File: src/rtl/pwm_capture.sv
// PWM period / high-time capture with a 2-flop synchronizer and a timeout.
// Optional glitch filter after the synchronizer: define PWM_CAPTURE_FILTER_EN.
module pwm_capture #(
  parameter int CNT_W       = 28,
  parameter int TIMEOUT_CYC = 50_000_000,
  parameter int FILT_LEN    = 4
) (
  input  logic             clk_clk,
  input  logic             reset_reset,
  input  logic             enable,
  input  logic             pwm_in,
  output logic [CNT_W-1:0] cycle_out,
  output logic [CNT_W-1:0] duty_out,
  output logic             valid,
  output logic             timeout,
  output logic             level
);

  typedef enum logic [1:0] {
    IDLE = 2'd0,
    HIGH = 2'd1,
    LOW  = 2'd2
  } state_t;

  localparam logic [CNT_W-1:0] CNT_ONE = CNT_W'(1);
  localparam logic [CNT_W-1:0] CNT_MAX = '1;
  localparam logic [CNT_W-1:0] TO_VAL  = CNT_W'(TIMEOUT_CYC);
  localparam int               WCW     = $clog2(FILT_LEN + 4);

  logic sync1_q, sync2_q;
  logic s;
  logic prev_q;
  logic rise_det, fall_det;
  logic edges_ok;
  logic [WCW-1:0] warm_q;

  always_ff @(posedge clk_clk) begin
    if (reset_reset) begin
      sync1_q <= 1'b0;
      sync2_q <= 1'b0;
      prev_q  <= 1'b0;
    end else begin
      sync1_q <= pwm_in;
      sync2_q <= sync1_q;
      prev_q  <= s;
    end
  end

`ifdef PWM_CAPTURE_FILTER_EN
  localparam int FCW  = $clog2(FILT_LEN + 1);
  localparam int WARM = FILT_LEN + 3;

  logic [FCW-1:0] fcnt_q;
  logic           filt_q;

  always_ff @(posedge clk_clk) begin
    if (reset_reset) begin
      fcnt_q <= '0;
      filt_q <= 1'b0;
    end else if (sync2_q != filt_q) begin
      if (fcnt_q == FCW'(FILT_LEN - 1)) begin
        filt_q <= sync2_q;
        fcnt_q <= '0;
      end else begin
        fcnt_q <= fcnt_q + FCW'(1);
      end
    end else begin
      fcnt_q <= '0;
    end
  end

  assign s = filt_q;
`else
  localparam int WARM = 3;

  assign s = sync2_q;
`endif

  // The synchronizer restarts from 0 on reset; mask edges until s and prev_q
  // both reflect the real input again, so a level held high across reset
  // does not look like a fresh rising edge.
  always_ff @(posedge clk_clk) begin
    if (reset_reset) begin
      warm_q <= '0;
    end else if (warm_q != WCW'(WARM)) begin
      warm_q <= warm_q + WCW'(1);
    end
  end

  assign edges_ok = (warm_q == WCW'(WARM));
  assign rise_det = edges_ok &  s & ~prev_q;
  assign fall_det = edges_ok & ~s &  prev_q;

  state_t           state_q, state_d;
  logic [CNT_W-1:0] pcnt_q, pcnt_d;
  logic [CNT_W-1:0] hcnt_q, hcnt_d;
  logic [CNT_W-1:0] cycle_q, cycle_d;
  logic [CNT_W-1:0] duty_q, duty_d;
  logic             valid_q, valid_d;
  logic             timeout_q, timeout_d;

  always_ff @(posedge clk_clk) begin
    if (reset_reset) begin
      state_q   <= IDLE;
      pcnt_q    <= '0;
      hcnt_q    <= '0;
      cycle_q   <= '0;
      duty_q    <= '0;
      valid_q   <= 1'b0;
      timeout_q <= 1'b1;
    end else begin
      state_q   <= state_d;
      pcnt_q    <= pcnt_d;
      hcnt_q    <= hcnt_d;
      cycle_q   <= cycle_d;
      duty_q    <= duty_d;
      valid_q   <= valid_d;
      timeout_q <= timeout_d;
    end
  end

  always_comb begin
    state_d   = state_q;
    pcnt_d    = (pcnt_q == CNT_MAX) ? pcnt_q : pcnt_q + CNT_ONE;
    hcnt_d    = hcnt_q;
    cycle_d   = cycle_q;
    duty_d    = duty_q;
    valid_d   = 1'b0;
    timeout_d = timeout_q;

    if (!enable) begin
      state_d = IDLE;
      pcnt_d  = '0;
      hcnt_d  = '0;
    end else begin
      unique case (state_q)
        IDLE: begin
          if (rise_det) begin
            state_d = HIGH;
            pcnt_d  = CNT_ONE;
          end
        end
        HIGH: begin
          if (pcnt_q >= TO_VAL) begin
            state_d   = IDLE;
            timeout_d = 1'b1;
            cycle_d   = '0;
            duty_d    = '0;
          end else if (fall_det) begin
            hcnt_d  = pcnt_q;
            state_d = LOW;
          end
        end
        LOW: begin
          // A rise in the same cycle as the timeout compare still publishes.
          if (rise_det) begin
            cycle_d   = pcnt_q;
            duty_d    = hcnt_q;
            valid_d   = 1'b1;
            timeout_d = 1'b0;
            pcnt_d    = CNT_ONE;
            state_d   = HIGH;
          end else if (pcnt_q >= TO_VAL) begin
            state_d   = IDLE;
            timeout_d = 1'b1;
            cycle_d   = '0;
            duty_d    = '0;
          end
        end
        default: begin
          state_d = IDLE;
        end
      endcase
    end
  end

  assign cycle_out = cycle_q;
  assign duty_out  = duty_q;
  assign valid     = valid_q;
  assign timeout   = timeout_q;
  assign level     = s;

endmodule

File: config.mk
export PLATFORM = asap7
export DESIGN_NAME = pwm_capture
export DESIGN_NICKNAME = d
export VERILOG_FILES = /design/src/rtl/pwm_capture.sv
export SDC_FILE = /design/constraint.sdc
export NUM_CORES = 1
export LEC_CHECK = 0
export BUFFER_PORTS_ARGS = -buffer_cell BUFx4_ASAP7_75t_R
export CELL_PAD_IN_SITES_DETAIL_PLACEMENT = 0
export CELL_PAD_IN_SITES_GLOBAL_PLACEMENT = 2
export CORE_UTILIZATION = 38
export CORNER = WC
export CTS_CLUSTER_DIAMETER = 25
export DETAILED_ROUTE_END_ITERATION = 8
export PLACE_DENSITY_LB_ADDON = 0.12
export SLEW_MARGIN = 40
export SYNTH_ARGS = -nofsm -noshare
export SYNTH_HDL_FRONTEND = slang
export SYNTH_SLANG_ARGS = --single-unit
File: constraint.sdc
# times in ps, capacitances in fF
create_clock -name clk_clk -period 696 [get_ports clk_clk]
set_input_delay 34.8 -clock clk_clk [delete_from_list [all_inputs] [get_ports clk_clk]]
set_output_delay 34.8 -clock clk_clk [all_outputs]
set_load 5 [all_outputs]
==> metrics.md, run 1 <==
| Metric | Value |
|---|---|
| CTS tree | built |
| Initial Utilization | 38.6% |
| CP Class | register to register |
| Vias in the first global route | 5209 |
| CP Capture Type | register |
| Worst path required time | 807 ps |
| Synth area leader | DFFHQNx1 |
| Worst Clk Skew | 7.73 ps |
| Die Y | 17.1 um |
| Fillers | 1131 |
| Worst-path fanout max | 35 |
| Final min period | 585 ps |
| Max Cap Viol | 0 |
| Routability Congestion | 0.568 |
| RSZ-0062 raised after global routing | false |
| Final Hold Viols | 0 |
| Post-CTS sizing | 0 |
| Mapped Avg Cell Area | 0.128 um2 |
| CTS buffer count | 17 |
| Ant diodes | 0 |
| Max layer used | M5 |
| Crit share post-route | 84.0% |
| Routed Wire Length | 1.74 mm |
| Reg2reg start | pcnt_q[20] |
| Fin worst setup slack | 111 ps |
| Post-route ant nets | 0 |
| Multi-input combinational cell area | 38.1 um2 |
| R2r setup slk | 111 ps |
| Root Driver | BUFx4 |
| P per Cell Area | 3710 nW/um2 |
| DRC | 0 |
| Setup bufs post-CTS | 0 |
| Worst skew pair latency | 122 ps |
| Placed inst area | 88.1 um2 |
| Ys Warns | 1 |
| Hold Crit Depth | 4 |
| Crit path to | duty_out[6] |
| Die width | 17.1 um |
| Core Box Area | 223 um2 |
| Register area share after synthesis | 41.3% |
| Worst hold path class | primary input to register |
| FF+latch count, synth | 122 |
| Hold path startpoint | pwm_in |
| Share of cells above drive strength 1 | 37.2% |
| Post-Syn Area | 86.2 um2 |
| Slew headroom | 43.8% |
| # IOs | 63 |
| Share of the synthesized area in the top cell type | 41.3% |
| Mapped Cells | 672 |
| Synthesized net count | 676 |
| Cell with the most instances after synthesis | DFFHQNx1 |
| Final net count | 673 |
| Worst-path clk slew | 21 ps |
| DR WL/cell | 2.20 um |
| Final std cells w/o fill | 790 |
| Wire length on M3 | 779 um |
| Max-slew violations | 0 |
| Synth area leaders | DFFHQNx1 41%, OA211x2 7.9%, AO21x1 5.9%, NAND2x1 5.6%, OA21x2 5.2% |
| Critical path arrival | 696 ps |
| Ys flop type | DFFHQNx1 |
| Reg2Reg Capture Point | duty_out[6] |
| Routed vias/inst | 6.90 |
| Die area | 291 um2 |
| Post-synth ARST share | 0% |
| Clock tree sinks | 122 |
| Place WS | 122 ps |
| Synthesis-to-layout area growth | 9.61% |
| Pin count of the biggest net entering global routing | 61 |
| Synth cell count leaders | 122 x DFFHQNx1, 79 x INVx1, 60 x BUFx2, 58 x AO21x1, 58 x OA211x2 |
| Std cell rows | 55 |
| Lkg Pwr | 1440 nW |
| 1st-iter DRT viols | 87 |
| Inst Count DP | 750 |
| Fin area | 94.4 um2 |
| CTS H-tree lvls | 4 |
| Setup crit start | pcnt_q[20] |
| Peak VDD IR | 1.24 mV |
| TritonRoute pass-1 iters | 3 |
| Detailed Place HPWL | 1.18 mm |
| M4 wire len | 104 um |
| Maximum root-to-sink buffer count | 2 |
| Endpoints failing setup | 0 |
| M2 Wirelength | 810 um |
| Sequential Area | 35.6 um2 |
| Reg2reg path depth | 6 |
| IO buf count | 62 |
| Overflow after GRT | 0 |
| Yosys cell types | 27 |
| Worst setup SP type | register |
| Total Routing Usage GR | 7.33% |
| Global-route wire length before repair | 2.69 mm |
| Status | complete, no violations |
| DR vias | 5450 |
| Final TNS setup | 0 ps |
| Slew at the pin closest to its max-slew limit | 180 ps |
| Maximum clock rate | 1710 MHz |
## power breakdown
group / total (W) / leakage [nW] / switching, W / internal (W)
Combinational: 0.00000952 / 1030 / 0.00000561 / 0.00000288
Clock: 0.000176 / 101 / 0.0000646 / 0.000111
Sequential: 0.000165 / 309 / 0.000000542 / 0.000164
Total: 0.000351 / 1440 / 0.0000707 / 0.000278
## repair_timing
action                                  4_1_cts  5_1_grt
endpoints found under the hold margin         7        0
endpoints found under the setup margin        0        0
hold buffers                                  6        0
## final cells by class
class / count / share of cell area (%)
Clock inverter: 4 / 0.340
Timing Repair Buffer: 90 / 9.45
Multi-Input combinational cell: 359 / 40.4
Clock buffer: 26 / 5.06
Tap cell: 110 / 3.40
Sequential cell: 122 / 37.7
Inverter: 79 / 3.66
## worst min path at each step
stage | to
after global placement | level
final | sync1_q
after CTS | sync1_q
after floorplan | sync1_q
after detailed placement | level
after global routing | sync1_q
## logic make-up (layout without fill, tap and decap cells)
logic type	Yosys count	count (layout)	share of synthesized area, %
AO/OA/AOI/OAI	199	199	25.9
XOR/XNOR	15	15	2.79
buffers and inverters	191	199	14.4
flip-flops	122	122	41.3
AND/OR/NAND/NOR	145	145	15.5
## sequential cells by signal, indices dropped and copies added (netlist names)
| register | cells |
|---|---|
| pcnt_q | 28 |
| prev_q | 1 |
| cycle_out | 28 |
| warm_q | 3 |
| timeout | 1 |
| duty_out | 28 |
| sync1_q | 1 |
| hcnt_q | 28 |
| state_q | 2 |
| valid | 1 |
| level | 1 |
## stage by stage
stage	total power [W]	hold slack, ps	utilization (%)
floorplan	0.000178	44.4	-
global placement	0.000179	71.4	39.5
detailed placement	0.000179	72.4	39.5
CTS	0.000352	5.79	42.0
global route	0.000358	2.56	42.4
finish	0.000351	9.29	42.4
## routing by layer
metal	vias up	GRT usage, %
M1	2216	-
M2	2967	18.1
M3	216	13.5
M4	51	2.27
M5	0	2.10
M6	0	0
M7	-	0
## cell usage in the layout, fill, tap and decap left out, types with 18 or more instances in the layout
cell type  synthesis  layout
AO21x1            58      58
AOI211x1          24      24
BUFx10             0      18
BUFx2             60      25
BUFx4              0      63
DFFHQNx1         122     121
INVx1             79      79
NAND2x1           55      55
OA211x2           58      58
OA21x2            44      44
OR3x1             31      31
## critical path, cell delays in order, from the launching register on
cell and delay, ps:
DFFHQNx1 116, OR4x1 93, OR5x1 84, AOI22x1 62, AOI21x1 35, BUFx2 79
OA211x2 92
(Power assumes the default switching activity.)
==> run 2: changes to the inputs <==
CORE_UTILIZATION = 35   (was 38)
clock period = 490 ps   (was 696 ps; I/O delays follow)
==> run 2 against run 1 <==
Effect of this change:
- clock power is 48% higher
- maximum frequency is 22% higher
- final area is 3.4% higher
- combinational power is 37% higher
- sequential power is 42% higher
- first-iteration DRC count is 14% higher
- critical path type unchanged
- critical endpoint is now pcnt_q[21]
==> metrics.md, run 2 (same netlist as run 1, synthesis figures left out) <==
| Metric | Value |
|---|---|
| Final min period | 478 ps (-106 ps) |
| Maximum root-to-sink buffer count | 2 (unchanged) |
| CP cell instances | OR5x1, OR5x1, BUFx2, OR4x1, XOR2x2, OA21x2 |
| RSZ-0062 raised after global routing | false |
| Hold Crit Depth | 5 (+1) |
| Reg2reg path depth | 6 (unchanged) |
| Lkg Pwr | 1510 nW (+4.9%) |
| Pin count of the biggest net entering global routing | 58 (-4.9%) |
| Vias in the first global route | 5368 (+3.1%) |
| Root Driver | BUFx4 |
| Setup crit start | pcnt_q[4] |
| Cell internal pwr | 0.000405 W (+45%) |
| Die Y | 17.7 um (+3.7%) |
| Die width | 17.7 um (+3.7%) |
| Max Cap Viol | 0 (unchanged) |
| Share of cells above drive strength 1 | 40.7% (+3.5 points) |
| Final net count | 710 (+5.5%) |
| Worst path required time | 589 ps (-219 ps) |
| Sw Pwr | 0.000101 W (+43%) |
| Sequential Area | 35.6 um2 (unchanged) |
| DRC | 0 (unchanged) |
| Total Routing Usage GR | 6.95% (-0.38 points) |
| Worst skew pair latency | 122 ps (about the same) |
| Maximum clock rate | 2090 MHz (+22%) |
| Logic gate share of total power | 2.6% (about the same) |
| Fillers | 1213 (+7.3%) |
| Critical Path Most Common Cell | OR5x1 |
| Worst-path fanout max | 14 (-60%) |
| Critical path arrival | 577 ps (-119 ps) |
| Inst Count DP | 791 (+5.5%) |
| Setup bufs post-CTS | 0 (unchanged) |
| Std cell rows | 57 (+3.6%) |
| Reg2Reg Capture Point | pcnt_q[21] |
| Cell depth of the worst setup path | 6 (unchanged) |
| TritonRoute pass-1 iters | 3 (unchanged) |
| Worst-path clk slew | 20 ps (about the same) |
| Die area | 313 um2 (+7.5%) |
| Critical-path top delay cell | OR5x1 |
| Status | complete, no violations |
| DR WL/cell | 2.13 um (-3.4%) |
| Final Hold Viols | 0 (unchanged) |
| Max-slew violations | 0 (unchanged) |
| Slew at the pin closest to its max-slew limit | 179 ps (-1.22 ps) |
| Crit-path max cell delay | 84 ps (-32 ps) |
| CP Capture Type | register |
| Final std cells w/o fill | 831 (+5.2%) |
| Routability Congestion | 0.542 (-4.6%) |
| Routed vias/inst | 6.77 (-1.9%) |
| Core Box Area | 241 um2 (+8.1%) |
| Post-route ant nets | 0 (unchanged) |
| Worst Clk Skew | 8.27 ps (+0.537 ps) |
| Clock tree sinks | 122 (unchanged) |
| M4 wire len | 89 um (-14%) |
| Wire length on M3 | 851 um (+9.2%) |
| Commonest non-fill, non-tap cell in the layout | DFFHQNx1 |
| Final TNS setup | 0 ps (unchanged) |
| Initial Utilization | 35.7% (-2.9 points) |
| Sum of buffers and inverters on the critical path | 1 (unchanged) |
| R2r setup slk | 12 ps (-100 ps) |
| Final core occ | 40.5% (-1.8 points) |
| CTS tree | built |
| Peak VDD IR | 1.67 mV (+34%) |
| Most frequent cells in the layout | 121 x DFFHQNx1, 79 x INVx1, 64 x BUFx4 |
| Reg2reg start | pcnt_q[4] |
| Routed Wire Length | 1.77 mm (+1.7%) |
| IO buf count | 62 (unchanged) |
| Slew headroom | 44.2% (+0.38 points) |
| Crit path to | pcnt_q[21] |
| Switching share of power | 19.9% (-0.28 points) |
| # IOs | 63 (unchanged) |
| P per Cell Area | 5190 nW/um2 (+40%) |
| Worst hold path class | primary input to register |
| M2 Wirelength | 784 um (-3.2%) |
| Synthesis-to-layout area growth | 13.4% |
| Overflow after GRT | 0 (unchanged) |
| DR vias | 5623 (+3.2%) |
| Ant diodes | 0 (unchanged) |
| CP Class | register to register |
| Multi-input combinational cell area | 38.2 um2 (+0.19%) |
| CTS buffer count | 17 (unchanged) |
| Clock network power share | 51.2% (+1.1 points) |
| Crit share post-route | 97.6% (+14 points) |
| Endpoints failing setup | 0 (unchanged) |
| Global-route wire length before repair | 2.82 mm (+5.0%) |
| Flop pwr share | 46.2% (-0.9 points) |
| CTS H-tree lvls | 4 (unchanged) |
| Detailed Place HPWL | 1.25 mm (+6.2%) |
| Crit-path leading delay family | simple AND/OR/NAND/NOR gates |
| Worst setup SP type | register |
| 1st-iter DRT viols | 99 (+14%) |
## run 2: layer usage
metal  share of wire (%)  vias up  global-route usage [%]
M4                   5.0       58                    1.83
M7                     0        -                       0
M1                     -     2290                       -
M3                    48      214                    13.6
M2                    44     3061                    16.4
M6                     0        0                       0
M5                   2.6        0                    2.09
## run 2: layout make-up
class                           count  area share [%]
Multi-Input combinational cell    359            39.1
Inverter                           79            3.54
Clock buffer                       27            5.24
Timing Repair Buffer              127            12.0
Tap cell                          114            3.40
Clock inverter                      3           0.224
Sequential cell                   122            36.5
## run 2: worst min-delay path by stage
| stage | endpoint | start |
|---|---|---|
| detailed placement | level | reset_reset |
| CTS | level | reset_reset |
| finish | level | reset_reset |
| global route | level | reset_reset |
| floorplan | sync1_q | pwm_in |
| global placement | prev_q | reset_reset |
## run 2: worst min-delay path, cell delays in order
cell    delay, ps
BUFx2          19
BUFx2          23
BUFx4          32
BUFx2          36
NOR2x1         17
## run 2: through the flow
| stage | total power (W) | hold slack, ps | cell area (um2) | worst slack [ps] |
|---|---|---|---|---|
| finish | 0.000507 | 12.7 | 97.7 | 11.7 |
| global route | 0.000520 | 8.14 | 97.7 | 1.13 |
| CTS | 0.000510 | 8.81 | 97.2 | 8.72 |
| detailed placement | 0.000254 | 62.4 | 91.3 | 10.5 |
| global placement | 0.000254 | 62.3 | 90.9 | 14.2 |
| floorplan | 0.000252 | 34.1 | 86.5 | -14.9 |
## run 2: what timing repair did
action,CTS,global route
endpoints found under the hold margin,7,0
setup endpoints to repair,0,3
hold buffers,8,0
gates resized for setup,0,1
## run 2: power groups by stage
stage	sequential, W	clock, W	combinational, W
2_1_floorplan	0.000242	0	0.0000104
3_3_place_gp	0.000242	0	0.0000121
3_5_place_dp	0.000242	0	0.0000123
4_1_cts	0.000234	0.000263	0.0000130
5_1_grt	0.000234	0.000272	0.0000138
6_report	0.000235	0.000260	0.0000130
